## src/rtl/drag_race_pkg.sv

```systemverilog
// drag_race_pkg: state encoding plus the gear-width, rev-limit and acceleration helpers
// shared by the drag race core and its testbench.
package drag_race_pkg;

    typedef enum logic [2:0] {
        ST_IDLE        = 3'd0,
        ST_COUNTDOWN   = 3'd1,
        ST_RACE        = 3'd2,
        ST_CRASH       = 3'd3,
        ST_FALSE_START = 3'd4,
        ST_WIN         = 3'd5
    } state_e;

    function automatic int gear_w(input int num_gears);
        return $clog2(num_gears + 1);
    endfunction

    // Rev-limit speed for a gear, saturated to the speed register range.
    function automatic int cap(input int g, input int span, input int sw);
        longint lim;
        longint c;
        lim = (longint'(1) << sw) - 1;
        c   = longint'(g) * longint'(span);
        return int'(c > lim ? lim : c);
    endfunction

    // Lower gears pull harder: increment is NUM_GEARS+1-gear, clamped at the gear's cap.
    function automatic int accel(input int speed, input int g, input int num_gears, input int cap_v);
        int s;
        s = speed + num_gears + 1 - g;
        return s > cap_v ? cap_v : s;
    endfunction

endpackage

```

## src/rtl/race_timer.sv

```systemverilog
// race_timer: start countdown and saturating elapsed-time counter for one race;
// both hold their value unless explicitly ticked or reloaded.
module race_timer #(
    parameter int TIME_W   = 16,
    parameter int CD_TICKS = 300
) (
    input  logic              clk,
    input  logic              rst,
    input  logic              load,
    input  logic              cd_tick,
    input  logic              el_tick,
    output logic [TIME_W-1:0] count_down,
    output logic [TIME_W-1:0] elapsed
);

    logic [TIME_W-1:0] cd_q, cd_d, el_q, el_d;

    always_comb begin
        cd_d = load ? TIME_W'(CD_TICKS) : (cd_tick && cd_q != '0) ? cd_q - TIME_W'(1) : cd_q;
        el_d = load ? '0 : (el_tick && el_q != '1) ? el_q + TIME_W'(1) : el_q;
    end

    always_ff @(posedge clk or posedge rst) begin
        if (rst) begin
            cd_q <= '0;
            el_q <= '0;
        end else begin
            cd_q <= cd_d;
            el_q <= el_d;
        end
    end

    assign count_down = cd_q;
    assign elapsed    = el_q;

endmodule

```

## src/rtl/drag_race_core.sv

```systemverilog
// drag_race_core: single-car drag race sequencer (countdown, false start, gearbox,
// rev-limited acceleration, crash/win detection and best-time tracking) on a game Tick.
module drag_race_core import drag_race_pkg::*; #(
    parameter int NUM_GEARS = 6,
    parameter int SPEED_W   = 9,
    parameter int TIME_W    = 16,
    parameter int WIN_SPEED = 200,
    parameter int GEAR_SPAN = 40,
    parameter int CD_TICKS  = 300
) (
    input  logic                          Clock,
    input  logic                          Reset,
    input  logic                          NewGame,
    input  logic                          Tick,
    input  logic                          Accelerate,
    input  logic                          Clutch,
    input  logic [gear_w(NUM_GEARS)-1:0]  GearIn,
    output logic [SPEED_W-1:0]            Speed,
    output logic [gear_w(NUM_GEARS)-1:0]  Gear,
    output logic [TIME_W-1:0]             CountDown,
    output logic [TIME_W-1:0]             ElapsedTime,
    output logic [TIME_W-1:0]             BestTime,
    output logic [2:0]                    State,
    output logic                          Crashed,
    output logic                          Won,
    output logic                          NewBest
);

    localparam int GW = gear_w(NUM_GEARS);

    state_e             state_q, state_d;
    logic [SPEED_W-1:0] speed_q, speed_d, speed_tick, cap_v;
    logic [GW-1:0]      gear_q, gear_d;
    logic [TIME_W-1:0]  best_q, best_d;
    logic               crashed_q, crashed_d, won_q, won_d;
    logic               new_best_q, new_best_d, win_entry_q, win_entry_d;
    logic               cd_tick, el_tick, shift_crash, rev_crash, drive;

    race_timer #(
        .TIME_W   (TIME_W),
        .CD_TICKS (CD_TICKS)
    ) u_timer (
        .clk        (Clock),
        .rst        (Reset),
        .load       (NewGame),
        .cd_tick    (cd_tick),
        .el_tick    (el_tick),
        .count_down (CountDown),
        .elapsed    (ElapsedTime)
    );

    always_comb begin
        cap_v       = SPEED_W'(cap(int'(gear_q), GEAR_SPAN, SPEED_W));
        drive       = gear_q != '0 && !Clutch && Accelerate;
        speed_tick  = drive ? SPEED_W'(accel(int'(speed_q), int'(gear_q), NUM_GEARS, int'(cap_v)))
                    : (speed_q != '0) ? speed_q - SPEED_W'(1) : speed_q;
        shift_crash = !Clutch && GearIn != gear_q;
        rev_crash   = gear_q != '0 && !Clutch && speed_q > cap_v;
        state_d     = state_q;
        speed_d     = speed_q;
        gear_d      = (Clutch && state_q != ST_IDLE) ? GearIn : gear_q;
        cd_tick     = 1'b0;
        el_tick     = 1'b0;
        if (NewGame) begin
            state_d = ST_COUNTDOWN;
            speed_d = '0;
            gear_d  = '0;
        end else begin
            case (state_q)
                ST_COUNTDOWN:
                    if (!Clutch && gear_q != '0) state_d = ST_FALSE_START;
                    else if (Tick) begin
                        cd_tick = 1'b1;
                        if (CountDown <= TIME_W'(1)) state_d = ST_RACE;
                    end
                // Crashes are checked before the Tick update so a crash freezes time.
                ST_RACE:
                    if (shift_crash || rev_crash) begin
                        state_d = ST_CRASH;
                        speed_d = '0;
                    end else if (Tick) begin
                        el_tick = 1'b1;
                        speed_d = speed_tick;
                        if (int'(speed_tick) >= WIN_SPEED) state_d = ST_WIN;
                    end
                ST_CRASH, ST_FALSE_START: speed_d = '0;
                default: ;
            endcase
        end
        crashed_d   = state_d == ST_CRASH || state_d == ST_FALSE_START;
        won_d       = state_d == ST_WIN;
        win_entry_d = won_d && state_q != ST_WIN;
        new_best_d  = win_entry_q && ElapsedTime < best_q;
        best_d      = new_best_d ? ElapsedTime : best_q;
    end

    always_ff @(posedge Clock or posedge Reset) begin
        if (Reset) begin
            state_q     <= ST_IDLE;
            speed_q     <= '0;
            gear_q      <= '0;
            best_q      <= '1;
            crashed_q   <= 1'b0;
            won_q       <= 1'b0;
            new_best_q  <= 1'b0;
            win_entry_q <= 1'b0;
        end else begin
            state_q     <= state_d;
            speed_q     <= speed_d;
            gear_q      <= gear_d;
            best_q      <= best_d;
            crashed_q   <= crashed_d;
            won_q       <= won_d;
            new_best_q  <= new_best_d;
            win_entry_q <= win_entry_d;
        end
    end

    assign Speed    = speed_q;
    assign Gear     = gear_q;
    assign BestTime = best_q;
    assign State    = state_q;
    assign Crashed  = crashed_q;
    assign Won      = won_q;
    assign NewBest  = new_best_q;

endmodule

```

## config.mk

```make
export PLATFORM = ihp-sg13g2
export DESIGN_NAME = drag_race_core
export DESIGN_NICKNAME = d
export VERILOG_FILES = /design/src/rtl/drag_race_pkg.sv /design/src/rtl/race_timer.sv /design/src/rtl/drag_race_core.sv
export SDC_FILE = /design/constraint.sdc
export NUM_CORES = 1
export LEC_CHECK = 0
export BUFFER_PORTS_ARGS = -buffer_cell sg13g2_buf_4
export CORE_ASPECT_RATIO = 1.1
export CORE_MARGIN = 20
export CORE_UTILIZATION = 53
export CTS_CLUSTER_DIAMETER = 120
export DETAILED_ROUTE_END_ITERATION = 6
export HOLD_SLACK_MARGIN = 0.12
export MAX_ROUTING_LAYER = Metal4
export PLACE_DENSITY = 0.79
export SLEW_MARGIN = 40
export SYNTH_ARGS = -nofsm -noshare
export SYNTH_HDL_FRONTEND = slang
export SYNTH_SLANG_ARGS = --single-unit
```

## constraint.sdc

```tcl
create_clock -name Clock -period 2.1 [get_ports Clock]
set_input_delay 0.315 -clock Clock [delete_from_list [all_inputs] [get_ports Clock]]
set_output_delay 0.315 -clock Clock [all_outputs]
set_load 0.01 [all_outputs]
```

---- After elaboration in Yosys (flattened, before gate mapping) ----
Cells that the tools add are included.
storage, ports and cells
  bits in registers ....................... 67
  latch bits .............................. 0
  bits in writable memories ............... 0
  ROM bits ................................ 0
  input port bits ......................... 9
  output and inout port bits .............. 66
  word-level logic and storage cells ...... 85
  memories kept ........................... 0
operators by class
  $add $sub $neg .......................... 6
  multipliers ............................. 1
  divide/modulo/power cells ............... 0
  $lt $le $gt $ge ......................... 6
  eq/ne operators ......................... 11
  shift operators ......................... 0
  multiplexer cells ....................... 29
  bitwise gates (word level) .............. 0
  reductions and logical operators ........ 22
operators by type and width
  operator                                                                number
  16-bit two-way mux                                                      4
  9-bit two-way mux                                                       7
  3-bit two-way mux                                                       9
  9-bit case mux with 2 select lines                                      1
  16-bit by 1-bit adder with 16-bit output, second input constant         1
  16-bit by 1-bit <= comparator with 1-bit output, second input constant  1
  16-bit < comparator                                                     1
  16-bit != test, second input constant                                   1
  16-bit nonzero test                                                     1
  16-bit by 1-bit subtractor with 16-bit output, second input constant    1
  12-bit by 10-bit greater-than comparator with 1-bit output              1
  11-bit by 3-bit subtractor with 12-bit output                           1
  10-bit by 1-bit adder with 11-bit output, second input constant         1
  9-bit by 3-bit adder with 10-bit output, second input constant          1
  3-bit by 2-bit equality test with 1-bit output, second input constant   3
  3-bit equality test, second input constant                              3
  9-bit by 8-bit >= comparator with 1-bit output, second input constant   1
  9-bit greater-than comparator                                           1
  9-bit greater-than comparator, second input constant                    1
  1-bit logical AND                                                       9
  3-bit nonzero test                                                      3
  9-bit nonzero test                                                      1
  9-bit by 1-bit subtractor with 9-bit output, second input constant      1
  1-bit two-way mux                                                       7
  other kinds (11)                                                        14

---- Longest topological paths before layout ----
  word-level depth ........................ 14
  depth in mapped cells ................... 15
  depth with buffers taken out ............ 12

---- Hierarchy ----
A second synthesis with hierarchy kept.
unflattened totals
  cell total of the unflattened synthesis .. 631
  area total of the unflattened synthesis .. 8,882.6 um^2
modules (own cells, without submodules)
  module          times used  cells each  area each (um^2)  seq. area each (um^2)
  drag_race_core  1           446         5,778.1           1,714.6
  race_timer      1           185         3,104.4           1,567.6

---- Worst setup path after synthesis ----
OpenSTA, ideal clock, no wires.
  path kind ............................... register -> register
  start point ............................. register speed_q[1] (netlist: Speed[1])
  end point ............................... register win_entry_q
  library setup time ...................... 138 ps
  data arrival time ....................... 1,978 ps
  required time ........................... 1,962 ps
  path slack .............................. -16 ps
  stages on the path, launching flop included .. 16
  buffers on the path ..................... 3
  clock period less this slack ............ 2,116 ps
  cells stage by stage .................... dfrbpq_1 -> buf_16 -> nand2b_2 -> a221oi_1 -> buf_4 -> nor2_2 -> xnor2_1 -> a221oi_1 -> a21o_2 -> buf_8 -> nand2_2 -> a221oi_1 -> a221oi_1 -> nor4_2 -> o21ai_1 -> a221oi_1
between the ends
  cells in the longest elaborated chain, start to end .. 14
  elaborated cells between the ends (all ways) .. 20
  those cells by class .................... 4 x add/sub; 3 x order compare; 1 x eq/ne; 8 x mux; 4 x reduce/logical
ends and longest elaborated chain
  element                                                     RTL line               text
  start, declared                                             drag_race_core.sv:32   logic [SPEED_W-1:0] speed_q, speed_d, speed_tick, cap_v;
  start signal, assigned                                      drag_race_core.sv:109  speed_q <= speed_d;
  9-bit by 3-bit adder with 10-bit output                     drag_race_pkg.sv:30    s = speed + num_gears + 1 - g;
  10-bit by 1-bit adder with 11-bit output                    drag_race_pkg.sv:30
  11-bit by 3-bit subtractor with 12-bit output               drag_race_pkg.sv:30
  12-bit by 10-bit greater-than comparator with 1-bit output  drag_race_pkg.sv:31    return s > cap_v ? cap_v : s;
  9-bit two-way mux                                           drag_race_pkg.sv:31
  9-bit two-way mux                                           drag_race_core.sv:55   speed_tick = drive ? SPEED_W'(accel(int'(speed_q), int'(gear_q), NUM_GEARS, int'(cap_v)))
  9-bit by 8-bit >= comparator with 1-bit output              drag_race_core.sv:84   if (int'(speed_tick) >= WIN_SPEED) state_d = ST_WIN;
  3-bit two-way mux                                           drag_race_core.sv:84
  3-bit two-way mux                                           drag_race_core.sv:81   end else if (Tick) begin
  3-bit two-way mux (*)                                       drag_race_core.sv:78   if (shift_crash || rev_crash) begin
  3-bit case mux with 2 select lines (*)                      drag_race_core.sv:69   case (state_q)
  3-bit two-way mux (*)                                       drag_race_core.sv:64   if (NewGame) begin
  3-bit equality test (*)                                     drag_race_core.sv:91   won_d = state_d == ST_WIN;
  1-bit logical AND (*)                                       drag_race_core.sv:92   win_entry_d = won_d && state_q != ST_WIN;
  via win_entry_d                                             drag_race_core.sv:36   logic new_best_q, new_best_d, win_entry_q, win_entry_d;
  end signal, assigned                                        drag_race_core.sv:115  win_entry_q <= win_entry_d;
  end, declared                                               drag_race_core.sv:36
Mark *: on every way through the listed nets, which the timed path passes. The rest lies on a longest branch.
A chain may end at the register's enable or synchronous reset.

---- Final worst setup path ----
  start point ............................. register speed_q[1] (netlist: Speed[1])
  end point ............................... register crashed_q (netlist: Crashed)
between the ends
  cells in the longest elaborated chain, start to end .. 14
  elaborated cells between the ends (all ways) .. 21
  those cells by class .................... 4 x add/sub; 3 x order compare; 2 x eq/ne; 8 x mux; 4 x reduce/logical
ends and longest elaborated chain
  element                                                                                RTL line               text
  9-bit by 3-bit adder with 10-bit output                                                drag_race_pkg.sv:30
  10-bit by 1-bit adder with 11-bit output                                               drag_race_pkg.sv:30
  11-bit by 3-bit subtractor with 12-bit output                                          drag_race_pkg.sv:30
  12-bit by 10-bit greater-than comparator with 1-bit output                             drag_race_pkg.sv:31
  9-bit two-way mux                                                                      drag_race_pkg.sv:31
  9-bit two-way mux                                                                      drag_race_core.sv:55
  9-bit by 8-bit >= comparator with 1-bit output                                         drag_race_core.sv:84
  3-bit two-way mux                                                                      drag_race_core.sv:84
  3-bit two-way mux                                                                      drag_race_core.sv:81
  3-bit two-way mux (*)                                                                  drag_race_core.sv:78
  3-bit case mux with 2 select lines (*)                                                 drag_race_core.sv:69
  3-bit two-way mux (*)                                                                  drag_race_core.sv:64
  3-bit by 2-bit equality test with 1-bit output or 3-bit equality test (tied branches)  drag_race_core.sv:90   crashed_d = state_d == ST_CRASH || state_d == ST_FALSE_START;
  1-bit logical OR (*)                                                                   drag_race_core.sv:90
  via crashed_d                                                                          drag_race_core.sv:35   logic crashed_q, crashed_d, won_q, won_d;
  end signal, assigned                                                                   drag_race_core.sv:112  crashed_q <= crashed_d;
  end, declared                                                                          drag_race_core.sv:35
Marks and branches as above.

==> metrics <==
status complete, but fails checks; violated checks max-fanout violations, negative setup slack; clock sinks between 60 and 70; Final Hold Vio Count 0; Boundary Pins between 70 and 80; DIE WIDTH approximately 160 um; Avg Inst Size Synth about 14 um^2; synth-to-layout area growth 25.72%; largest net degree at the start of global routing 17; DP Wirelength between 15000 and 20000 um; Core Area around 15000 um^2; critical path capture point type flip-flop; initial antenna violation count 0; clock skew 0.005452 ns; Metal3 WL 8266 um; DRT Metal2 WL roughly 10000 um; post-synthesis simple-gate area fraction 25.83%; Main synth FF type dfrbpq_1; CTS tree done; Final Util around 68%; Ant. Diodes 0; Clock Latency Late Sink 0.33 ns; via count between 5000 and 6000; first-pass GRT wire length 30570 um; min Tclk post-route between 2 and 2.5 ns; maximum vdd drop 4.274 mV; vias in the first global route slightly below 5000; Yosys warnings 1; Final ANT Viol Nets 0; multiplexer share of the synthesized area under 10%; RSZ-0062 raised after global routing true; routed length on Metal4 1433 um; Initial DRC Count 504; register area share after synthesis approximately two fifths; Compound-Gate Fraction of Synth Area approximately 18%; period utilisation layout 112.1%; synth unique cells 38; share of layout cells above drive strength 1 17.89%; Total Nets Final 786; DRT Wirelength 19670 um; PD cells ~350 nW/um^2; max-slew violation count 0; grt total ovfl 0; Pleak 377.7 nW; commonest non-fill, non-tap cell in the layout buf_1; Die Y 171.7 um; Synth Net Count about 600; FP Rows 34; drt drc 0; CTS buffer count 17; largest family of logic cells by synthesized area simple AND/OR/NAND/NOR gates; CTS clock-pin slew for the worst setup and hold paths around 0.03 ns; Starting Density 54.38%; Die ar. 27420 um^2; Final setup viols 6; Worst Tran Pin Value a little under 0.3 ns; worst-case clock buffer depth 2; DR vias/cell around 6.4; post-place setup slack -0.1383 ns; HP Class in -> reg; FMAX ~0.42 GHz; crit path max fanout 5; final worst slack -0.2539 ns; # Taps 0; post-synthesis xor/xnor area fraction ~6.3%; Worst setup SP type flip-flop; synthesis-stage register bit count 67; max-fanout violation count 1; Avg WL per Cell around 25 um; Critical Path RT 2.31 ns; most frequent cells in the layout buf_1 (113), buf_4 (79), nor2_1 (78); overall routing resource usage a little over an eighth; GP Congestion between 0.6 and 0.7; Cells after Synth between 500 and 600; arrival time worst endpoint between 2 and 3 ns; Synth Cell Area 8353 um^2; TritonRoute pass-1 iters 5; Root Buffer buf_4; Max-Cap Viols 0; Slew HR around nine tenths; number of H-tree levels 4; Port Buffers between 70 and 80; crit path kind reg -> reg
## cells in the mapped netlist (all sizes together), types with 2 or more instances
library cell / n / area share (%)
a21o: 13 / 2.0
xor2: 9 / 1.6
inv: 50 / 3.3
a221oi: 16 / 2.8
o21ai: 53 / 5.8
a22oi: 13 / 1.7
a21oi: 49 / 5.3
and2: 15 / 1.6
nor4: 10 / 1.6
mux2: 6 / 1.3
nand3: 16 / 1.7
nand4: 6 / 0.78
nor2b: 14 / 1.6
xnor2: 27 / 4.7
and3: 5 / 0.76
nor2: 81 / 7.1
dfrbpq: 67 / 39
or2: 2 / 0.24
nand2: 41 / 3.7
nor3: 26 / 2.8
nand2b: 20 / 2.3
buf: 44 / 6.5
nand3b: 2 / 0.30
or3: 7 / 1.1
## path summary, 6_finish.rpt
check / start / end / slack, ns / cells after the start
min: GearIn[0] / Gear[0] / 0.26 / 3
max in group asynchronous: Reset / Speed[0] / 1.23 / 4
min in group asynchronous: Reset / BestTime[6] / 0.31 / 2
min reg2reg: u_timer.count_down[15] / u_timer.count_down[15] / 0.29 / 2
max reg2reg: Speed[1] / Crashed / -0.25 / 16
max: Speed[1] / Crashed / -0.25 / 16
## cell type report
class                   count  area [um^2]
clock inverters            13        70.76
inverters                  50        275.8
multi-input cells         432         4307
repair buffers            209         2166
clock buffers              17        391.9
flip-flops and latches     67         3290
fillers                   748         4859
## metrics by stage
stage,std cells,cell area (um^2),hold slack [ns],TNS [ns],power (mW)
6_report,788,10500,0.2649,-1.394,3.717
5_1_grt,788,10500,0.2426,-2.456,3.880
4_1_cts,785,10410,0.2511,-0.3660,3.715
3_5_place_dp,742,9805,0.2886,-0.4865,2.735
3_3_place_gp,742,9805,0.2832,-0.01180,2.711
2_1_floorplan,593,8361,0.2814,0,2.412
## timing repair
action | 4_1_cts | 5_1_grt
setup buffers | 12 | 4
hold endpoints to repair | 1 | 0
gates resized for setup | 10 | 14
pin swaps | 17 | 15
cloned | 0 | 0
endpoints found under the setup margin | 11 | 38
hold buffers | 1 | 0
## power breakdown
part           internal, mW  switching [mW]
clock network         0.592           0.379
registers              1.89          0.0838
logic                 0.366           0.406
## logic make-up (layout without fill, tap and decap cells)
family,count (synthesis),after routing
buffers and inverters,94,289
flip-flops,67,67
multiplexers,6,6
XOR/XNOR,36,36
AND/OR/NAND/NOR,246,246
AO/OA/AOI/OAI,144,144
## registers in the layout, indices dropped and copies added (netlist names)
name	cells
BestTime	16
Crashed	1
Gear	3
NewBest	1
Speed	9
State	3
Won	1
u_timer.count_down	16
u_timer.elapsed	16
win_entry_q	1
## layer usage
metal / vias to the layer above / part of all wire, % / GRT usage [%]
Metal3: 270 / 42 / 14.16
Metal2: 2322 / 51 / 25.64
Metal4: 0 / 7.3 / 0.1192
Metal5: - / 0 / -
Metal1: 2446 / - / -
## critical path: stages, from the launching register on
cell and delay (ns):
dfrbpq_2 0.19, nand2b_2 0.11, a221oi_1 0.19, buf_2 0.17, nor2_2 0.06, xnor2_1 0.11, a221oi_1 0.25, buf_1 0.15
a21oi_2 0.07, o21ai_1 0.16, buf_1 0.11, a22oi_1 0.07, a221oi_1 0.13, nor4_2 0.09, buf_1 0.09, o21ai_1 0.12
mux2_1 0.19
No activity file was read; power rests on OpenSTA's default activity.
